--- config.mk ---
export PLATFORM = ihp-sg13g2
export DESIGN_NAME = decode_bins_ep_seq
export DESIGN_NICKNAME = d
export VERILOG_FILES = /design/src/rtl/cabac_pkg.sv /design/src/rtl/ep_chunk_dec.sv /design/src/rtl/decode_bins_ep_seq.sv
export SDC_FILE = /design/constraint.sdc
export NUM_CORES = 1
export LEC_CHECK = 0
export BUFFER_PORTS_ARGS = -buffer_cell sg13g2_buf_2
export CAP_MARGIN = 20
export CORE_ASPECT_RATIO = 0.7
export CORE_MARGIN = 17
export CORE_UTILIZATION = 25
export DETAILED_ROUTE_END_ITERATION = 8
export PLACE_DENSITY_LB_ADDON = 0.05
export SYNTH_ARGS = -nofsm -noshare
export SYNTH_HDL_FRONTEND = slang
export SYNTH_SLANG_ARGS = --single-unit
--- constraint.sdc ---
create_clock -name clk -period 19.62 [get_ports clk]
set_input_delay 3.924 -clock clk [delete_from_list [all_inputs] [get_ports clk]]
set_output_delay 3.924 -clock clk [all_outputs]
set_load 0.01 [all_outputs]
--- src/rtl/cabac_pkg.sv ---
// Shared widths, FSM state type and chunk sizing for the CABAC bypass-bin decoder.
package cabac_pkg;

    localparam int RANGE_W = 9;
    localparam int VALUE_W = 32;
    localparam int BN_W    = 4;

    typedef enum logic [1:0] {
        IDLE,
        RUN,
        DONE
    } state_t;

    // Bins decoded in the current chunk: min(rem, bpc); bpc is at most 8.
    function automatic logic [3:0] chunk_size(input int unsigned rem, input int unsigned bpc);
        return (rem < bpc) ? 4'(rem) : 4'(bpc);
    endfunction

endpackage

--- src/rtl/ep_chunk_dec.sv ---
// Combinational decode of one chunk of up to BINS_PER_CYCLE bypass bins.
// Unrolled compare/subtract; stages at or beyond c_i pass v through untouched.
module ep_chunk_dec
    import cabac_pkg::*;
#(
    parameter int unsigned BINS_PER_CYCLE = 8
) (
    input  logic [VALUE_W-1:0]        v_i,
    input  logic [RANGE_W-1:0]        range_i,
    input  logic [3:0]                c_i,
    output logic [VALUE_W-1:0]        v_o,
    output logic [BINS_PER_CYCLE-1:0] bins_o
);

    logic [VALUE_W-1:0] sr;
    logic               bit_set;

    always_comb begin
        sr      = VALUE_W'(range_i) << (c_i + 4'd7);
        v_o     = v_i;
        bins_o  = '0;
        bit_set = 1'b0;
        for (int i = 0; i < int'(BINS_PER_CYCLE); i++) begin
            if (4'(i) < c_i) begin
                sr      = sr >> 1;
                bit_set = (v_o >= sr);
                bins_o  = (bins_o << 1) | BINS_PER_CYCLE'(bit_set);
                if (bit_set) begin
                    v_o = v_o - sr;
                end
            end
        end
    end

endmodule

--- src/rtl/decode_bins_ep_seq.sv ---
// Sequential bypass-bin decoder: FSM, byte fetch handshake and result registers.
// One chunk per RUN cycle; a needed byte that is not valid stalls the chunk.
module decode_bins_ep_seq
    import cabac_pkg::*;
#(
    parameter int unsigned BINS_PER_CYCLE = 8,
    parameter int unsigned MAX_BINS       = 32,
    parameter int          CNT_W          = $clog2(MAX_BINS + 1)
) (
    input  logic                     clk,
    input  logic                     rst,
    input  logic                     start,
    output logic                     ready,
    input  logic [CNT_W-1:0]         num_bins,
    input  logic [RANGE_W-1:0]       range_in,
    input  logic [VALUE_W-1:0]       value_in,
    input  logic signed [BN_W-1:0]   bits_needed_in,
    input  logic [7:0]               byte_data,
    input  logic                     byte_valid,
    output logic                     byte_ready,
    output logic                     done,
    output logic [MAX_BINS-1:0]      bins_out,
    output logic [VALUE_W-1:0]       value_out,
    output logic signed [BN_W-1:0]   bits_needed_out,
    output logic                     err
);

    state_t                    state_q, state_d;
    logic [CNT_W-1:0]          rem_q, rem_d;
    logic [VALUE_W-1:0]        v_q, v_d;
    logic [BN_W-1:0]           bn_q, bn_d;
    logic [MAX_BINS-1:0]       bins_q, bins_d;
    logic [RANGE_W-1:0]        rng_q, rng_d;
    logic                      err_q, err_d;
    logic [MAX_BINS-1:0]       bins_out_q, bins_out_d;
    logic [VALUE_W-1:0]        value_out_q, value_out_d;
    logic [BN_W-1:0]           bn_out_q, bn_out_d;

    logic [3:0]                c;
    logic [BN_W:0]             bn_sum;
    logic                      need;
    logic                      stall;
    logic                      too_many;
    logic [VALUE_W-1:0]        v_sh, v_add, v_dec;
    logic [BN_W-1:0]           bn_new;
    logic [BINS_PER_CYCLE-1:0] cbins;
    logic [MAX_BINS-1:0]       bins_new;
    logic [CNT_W-1:0]          rem_new;

    assign c        = chunk_size(32'(rem_q), BINS_PER_CYCLE);
    assign bn_sum   = {bn_q[BN_W-1], bn_q} + {1'b0, c};
    // A non-negative bit count after the shift means the next byte must be merged now.
    assign need     = ~bn_sum[BN_W];
    assign stall    = need & ~byte_valid;
    assign v_sh     = v_q << c;
    assign v_add    = need ? v_sh + (VALUE_W'(byte_data) << bn_sum[2:0]) : v_sh;
    assign bn_new   = need ? BN_W'(bn_sum - 5'd8) : bn_sum[BN_W-1:0];
    assign bins_new = (bins_q << c) | MAX_BINS'(cbins);
    assign rem_new  = rem_q - CNT_W'(c);
    assign too_many = 32'(num_bins) > MAX_BINS;

    ep_chunk_dec #(
        .BINS_PER_CYCLE(BINS_PER_CYCLE)
    ) u_chunk (
        .v_i    (v_add),
        .range_i(rng_q),
        .c_i    (c),
        .v_o    (v_dec),
        .bins_o (cbins)
    );

    always_comb begin
        state_d     = state_q;
        rem_d       = rem_q;
        v_d         = v_q;
        bn_d        = bn_q;
        bins_d      = bins_q;
        rng_d       = rng_q;
        err_d       = err_q;
        bins_out_d  = bins_out_q;
        value_out_d = value_out_q;
        bn_out_d    = bn_out_q;
        case (state_q)
            IDLE: begin
                if (start) begin
                    rng_d  = range_in;
                    v_d    = value_in;
                    bn_d   = bits_needed_in;
                    rem_d  = num_bins;
                    bins_d = '0;
                    err_d  = too_many;
                    if (num_bins == '0 || too_many) begin
                        state_d     = DONE;
                        bins_out_d  = '0;
                        value_out_d = value_in;
                        bn_out_d    = bits_needed_in;
                    end else begin
                        state_d = RUN;
                    end
                end
            end
            RUN: begin
                if (!stall) begin
                    v_d    = v_dec;
                    bn_d   = bn_new;
                    bins_d = bins_new;
                    rem_d  = rem_new;
                    if (rem_new == '0) begin
                        state_d     = DONE;
                        bins_out_d  = bins_new;
                        value_out_d = v_dec;
                        bn_out_d    = bn_new;
                    end
                end
            end
            DONE:    state_d = IDLE;
            default: state_d = IDLE;
        endcase
    end

    always_ff @(posedge clk or posedge rst) begin
        if (rst) begin
            state_q     <= IDLE;
            rem_q       <= '0;
            v_q         <= '0;
            bn_q        <= '0;
            bins_q      <= '0;
            rng_q       <= '0;
            err_q       <= 1'b0;
            bins_out_q  <= '0;
            value_out_q <= '0;
            bn_out_q    <= '0;
        end else begin
            state_q     <= state_d;
            rem_q       <= rem_d;
            v_q         <= v_d;
            bn_q        <= bn_d;
            bins_q      <= bins_d;
            rng_q       <= rng_d;
            err_q       <= err_d;
            bins_out_q  <= bins_out_d;
            value_out_q <= value_out_d;
            bn_out_q    <= bn_out_d;
        end
    end

    assign ready           = (state_q == IDLE);
    assign done            = (state_q == DONE);
    assign byte_ready      = (state_q == RUN) && need;
    assign err             = done && err_q;
    assign bins_out        = bins_out_q;
    assign value_out       = value_out_q;
    assign bits_needed_out = bn_out_q;

endmodule

==> results by group, run 1 <==
Run status
  • Status: complete, but fails checks
  • Violated checks: max-fanout violations

Final layout
  • Multi-input gate area: 0.0405 mm²
  • FF+latch area: 0.00754 mm²
  • Final Core Density: 24.9%
  • Nets: 4,746
  • Layout area overhead: -1.66%
  • Filler cells: 16,100
  • Share of cells above drive strength 1: 6.87%
  • Antenna cell count: 0

GRT
  • Overflow left after global routing: 0
  • Total Routing Usage GR: 10.1%
  • First-pass GRT wire length: 291,000 µm
  • Largest net degree at the start of global routing: 17
  • Antenna violations before repair: 0
  • Vias in the first global route: 35,000

Die
  • Die Ht: 432 µm
  • # Taps: 0
  • Die W: 602 µm
  • CORE AREA: 0.223 mm²
  • Ports: 135
  • Initial Util: 25.3%
  • DIE AREA: 0.260 mm²
  • Cell Rows: 104

Worst setup path
  • Crit Path Max Fanout: 8
  • Crit Path Category: in2reg
  • Slowest CP cell: o21ai_1
  • Critical path launch point type: input port
  • CP Capture Type: flop
  • Most common cell on crit path: buf_1
  • Slowest stage delay, CP: 0.36 ns
  • Critical Path AT: 18.72 ns
  • WP data required: 19.79 ns
  • Worst reg2reg path depth: 84

Clock tree
  • Clock root buffer: buf_16
  • Maximum buffer depth of the clock tree: 3
  • Clock Latency Late Sink: 0.31 ns
  • Number of CTS-inserted buffers: 49
  • Clock sink count: 154
  • H-tree depth: 5
  • CTS tree: done
  • Reg clk slew, reported paths: 0.02 ns

Synth
  • Syn Std Cell Area: 0.0565 mm²
  • Mapped Cells: 4,815
  • Area share of the largest cell type after synthesis: 13.4%
  • Post-Syn Nets: 4,878
  • Syn_area_per_cell: 11.7 µm²
  • Yosys warns: 1
  • Main synth FF type: dfrbpq_1
  • Seq/Total Area, Yosys: 13.4%
  • Distinct cells, synth: 41
  • Largest cells by area after synthesis: dfrbpq_1 13%, mux2_1 9.2%, o21ai_1 7.6%
  • Synth Register Bits: 154
  • Cell taking the most area after synthesis: dfrbpq_1

Timing
  • Worst relative slew slack: 65.3%
  • Final setup violation count: 0
  • Setup ws final: 1.07 ns
  • Worst clock skew: 0.0184 ns
  • Max Slew Vio Count: 0
  • Hold WS: 0.278 ns
  • Max-fanout violation count: 1
  • Tightest Pin Transition: 0.870 ns
  • Final hold viol count: 0
  • Fmax achieved: 53.9 MHz
  • Unrepaired setup endpoints after global routing: false
  • Final Critical Period: 18.55 ns
  • Setup_tns: 0 ns
  • Final period util: 94.5%

Drt
  • Router iterations before antenna repair: 5
  • Metal2 wire length: 87,200 µm
  • Wire length on Metal3: 119,000 µm
  • WL/cell: 44.6 µm
  • Via density: 7.11
  • Final ANT Viol Nets: 0
  • Vias: 33,300
  • Drt initial violations: 1,686
  • Metal4 wire length: 2920 µm
  • Max Used Layer: Metal5
  • Total wire length: 209,000 µm
  • DRC: 0

Worst hold path
  • Hold Crit Depth: 2
  • Min-Delay Path Class: reg2reg

Place
  • # port buffers: 134
  • GP Congestion: 0.483
  • Pre-CTS WS: 0.325 ns
  • Final HPWL DP: 181,000 µm

Job
  • Max-Cap Viols: 0
==> critical path, delay by kind of cell <==
family / cells / cell delay (ns)
AND/OR/NAND/NOR: 29 / 4.45
AO/OA/AOI/OAI: 27 / 5.71
XOR/XNOR: 6 / 1.38
multiplexers: 1 / 0.16
buffers and inverters: 17 / 3.10
==> final cells by class <==
class                   count  area share, %
repair buffers            588           8.27
inverters                 116           1.15
flip-flops and latches    154           13.6
multi-input cells        3774           72.9
clock inverters             6         0.0588
clock buffers              49           4.00
==> layout by cell type (no fill, tap or decap), drive strengths merged, types with 42 or more instances in the layout <==
| cell type | Yosys | layout |
|---|---|---|
| dfrbpq | 154 | 154 |
| nand3 | 209 | 209 |
| and3 | 69 | 69 |
| a22oi | 92 | 92 |
| xor2 | 43 | 43 |
| nor2 | 401 | 401 |
| a21oi | 336 | 336 |
| a221oi | 158 | 158 |
| a21o | 139 | 139 |
| inv | 116 | 122 |
| nand2b | 68 | 68 |
| or3 | 42 | 42 |
| or2 | 79 | 79 |
| nor4 | 77 | 77 |
| o21ai | 471 | 471 |
| and2 | 162 | 162 |
| mux2 | 286 | 286 |
| nand4 | 89 | 89 |
| buf | 771 | 637 |
| nor3 | 153 | 153 |
| xnor2 | 172 | 172 |
| nand2 | 559 | 559 |
==> repair_timing <==
action	in CTS	in global routing
setup buffers	0	19
gates resized for setup	0	4
setup endpoints to repair	0	52
hold buffers	0	0
==> sequential cells by signal (all words and copies together), names as in the netlist, 4 cells and up <==
name	count
bits_needed_out	4
bins_q	32
bn_q	4
rng_q	9
v_q	32
bins_out	32
rem_q	6
value_out	32
==> routing by layer <==
metal / up-vias / track usage, %
Metal2: 16300 / 18.6
Metal4: 13 / 0.0414
Metal3: 496 / 21.1
Metal1: 16500 / -
Metal5: - / 0.0375
==> through the flow <==
step                      cell area [µm²]  instances
after CTS                           55300       4668
after floorplan                     56500       4815
after global routing                55500       4687
final                               55500       4687
after global placement              53100       4613
after detailed placement            53100       4613
==> logic make-up (layout without fill, tap and decap cells) <==
family                 after synthesis  after routing  synth area share, %
AND/OR/NAND/NOR                   2048           2048                 32.8
AO/OA/AOI/OAI                     1196           1196                 22.2
buffers and inverters              887            759                 15.0
multiplexers                       315            315                 11.1
XOR/XNOR                           215            215                 5.53
flip-flops                         154            154                 13.4
==> cells in the mapped netlist, types with 56 or more instances <==
master	count
a21o_1	134
inv_1	113
dfrbpq_1	154
buf_1	401
nand3_1	209
nor3_1	131
a21oi_1	307
nor2_1	388
or2_1	79
mux2_1	286
nand2b_1	67
buf_4	127
nor4_1	57
buf_2	193
o21ai_1	471
and2_1	162
a221oi_1	158
nand4_1	89
nand2_1	547
xnor2_1	172
a22oi_1	92
and3_1	56
==> path summary, 6_finish.rpt <==
| check | from | endpoint | slack [ns] |
|---|---|---|---|
| max reg2reg | rem_q[4] | v_q[14] | 3.13 |
| min in group asynchronous | rst | rng_q[2] | 4.02 |
| min reg2reg | bits_needed_out[1] | bits_needed_out[1] | 0.28 |
| max in group asynchronous | rst | value_out[9] | 14.21 |
| max | byte_data[7] | v_q[14] | 1.07 |
| min | bits_needed_out[1] | bits_needed_out[1] | 0.28 |
Power of run 1 is left out: the tool's default activity adds up to more than one toggle a clock period on the data nets, which glitch-free logic cannot reach.
==> run 2, diff against run 1 <==
--- a/config.mk
+++ b/config.mk
@@ -5,10 +5,10 @@
 export SDC_FILE = /design/constraint.sdc
 export NUM_CORES = 1
 export LEC_CHECK = 0
-export BUFFER_PORTS_ARGS = -buffer_cell sg13g2_buf_2
+export BUFFER_PORTS_ARGS = -buffer_cell sg13g2_buf_4
 export CAP_MARGIN = 20
 export CORE_ASPECT_RATIO = 0.7
-export CORE_MARGIN = 17
+export CORE_MARGIN = 25
 export CORE_UTILIZATION = 25
 export DETAILED_ROUTE_END_ITERATION = 8
 export PLACE_DENSITY_LB_ADDON = 0.05
==> run 2 against run 1 <==
The run still ends with max-fanout violations unresolved. Cell count hardly changed. Cell area is 1.3% higher. Via count is 0.40% lower. Clock skew hardly changed. Fmax is 1.3% higher. Critical endpoint is now value_out[10]. Largest cell class unchanged. Highest routed layer unchanged.
==> results by group, run 2 (synthesized netlist as in run 1, its figures left out) <==
Final layout
  • Layout area overhead: -0.434%
  • Multi-input gate area: 0.0405 mm²
  • Share of cells above drive strength 1: 6.94%
  • Commonest non-fill, non-tap cell in the layout: nand2_1
  • Non-Filler Instances: 4,683
  • Nets: 4,742
  • FF+latch area: 0.00754 mm²
  • Filler cells: 16,000
  • Most frequent cells in the layout: 547 x nand2_1, 471 x o21ai_1, 430 x buf_1, 388 x nor2_1, 306 x a21oi_1
  • Antenna cell count: 0

Run status
  • Violated checks: max-fanout violations
  • Status: complete, but fails checks

Timing
  • Final hold viol count: 0
  • Setup_tns: 0 ns
  • Final period util: 93.3%
  • Worst relative slew slack: 61.2%
  • Final Critical Period: 18.31 ns
  • Tightest Pin Transition: 0.973 ns
  • Unrepaired setup endpoints after global routing: false
  • Fmax achieved: 54.6 MHz
  • Final setup violation count: 0
  • Max Slew Vio Count: 0
  • Worst clock skew: 0.0187 ns
  • Max-fanout violation count: 1

Drt
  • Metal4 wire length: 2300 µm
  • Router iterations before antenna repair: 4
  • Drt initial violations: 1,658
  • Via density: 7.09
  • Wire length on Metal3: 118,000 µm
  • Metal2 wire length: 88,600 µm
  • DRC: 0
  • Vias: 33,200
  • Final ANT Viol Nets: 0
  • WL/cell: 44.7 µm
  • Total wire length: 209,000 µm

Worst setup path
  • Crit Path Category: in2reg
  • Critical path depth: 79
  • Slowest CP cell: nand3b_1
  • R2R setup slack: 3.45 ns
  • Crit Path Max Fanout: 8
  • Worst reg2reg path depth: 80
  • R2R Path End: value_out[10]
  • Critical Path AT: 18.50 ns
  • Most common cell on crit path: buf_1
  • Critical path launch point type: input port
  • WP data required: 19.81 ns
  • Slowest stage delay, CP: 0.40 ns
  • CP startpoint: byte_data[0]
  • Family with the most delay on the worst path: compound AO/OA/AOI/OAI gates
  • R2r startpoint: rem_q[5]
  • Bufs and invs on worst path: 15
  • CP Capture Type: flop

Die
  • Die Ht: 448 µm
  • Ports: 135
  • Cell Rows: 104
  • Initial Util: 25.3%
  • DIE AREA: 0.277 mm²
  • Die W: 618 µm
  • CORE AREA: 0.223 mm²
  • # Taps: 0

GRT
  • Total Routing Usage GR: 9.44%
  • Vias in the first global route: 34,900
  • Overflow left after global routing: 0
  • Largest net degree at the start of global routing: 17
  • First-pass GRT wire length: 292,000 µm
  • Antenna violations before repair: 0

Place
  • Inst Count DP: 4,606
  • # port buffers: 134
  • GP Congestion: 0.485
  • Final HPWL DP: 181,000 µm

Clock tree
  • CTS tree: done
  • Clock sink count: 154
  • Clock root buffer: buf_16
  • H-tree depth: 5
  • Maximum buffer depth of the clock tree: 3
  • Reg clk slew, reported paths: 0.02 ns
  • Number of CTS-inserted buffers: 49
  • Hold-fix buffers at CTS: 0
  • Clock Latency Late Sink: 0.31 ns

Worst hold path
  • Min-Delay Path Class: reg2reg
  • Hold Crit Depth: 2
  • Hold Path End: value_out[4]
  • Critical hold path startpoint: value_out[4]

Job
  • Max-Cap Viols: 0
[run 2: how the worst max path moves through the flow]
| stage | slack (ns) | end |
|---|---|---|
| 6_report | 1.31 | value_out[10] |
| 5_1_grt | 0.04 | v_q[23] |
| 4_1_cts | 0.77 | v_q[23] |
| 3_5_place_dp | 0.44 | value_out[10] |
| 3_3_place_gp | 0.53 | value_out[10] |
| 2_1_floorplan | 4.68 | v_q[12] |
[run 2: per-stage QoR]
step	hold slack, ns	setup slack [ns]	cell area [µm²]	util [%]
after floorplan	0.262	4.68	56500	-
after global placement	0.280	0.533	53800	24.1
after detailed placement	0.283	0.436	53800	24.1
after CTS	0.290	0.766	56000	25.1
after global routing	0.302	0.0416	56200	25.2
final	0.285	1.31	56200	25.2
[run 2: final cells by class]
class	count	area share [%]
multi-input combinational	3774	72.0
timing repair buffer	584	9.41
sequential	154	13.4
inverter	116	1.13
clock inverter	6	0.0581
clock buffer	49	3.95
[run 2: worst register-to-register path: cells and delay by family (launching register included)]
family | cells | stage delay (ns)
AND/OR/NAND/NOR | 27 | 5.01
flip-flops | 1 | 0.22
AO/OA/AOI/OAI | 30 | 6.57
XOR/XNOR | 3 | 0.48
multiplexers | 4 | 0.84
buffers and inverters | 16 | 2.94
[run 2: repair_timing]
| item | 4_1_cts | 5_1_grt |
|---|---|---|
| setup buffers | 0 | 22 |
| gates resized for setup | 0 | 3 |
| setup endpoints to repair | 0 | 52 |
| hold endpoints to repair | 0 | 0 |
[run 2: routing by layer]
| metal | part of all wire, % | track usage, % |
|---|---|---|
| Metal2 | 42 | 17.7 |
| Metal3 | 56 | 19.7 |
| Metal4 | 1.1 | 0.00886 |
| Metal5 | 0.044 | 0.0146 |
Power of run 2 is left out for the same reason.
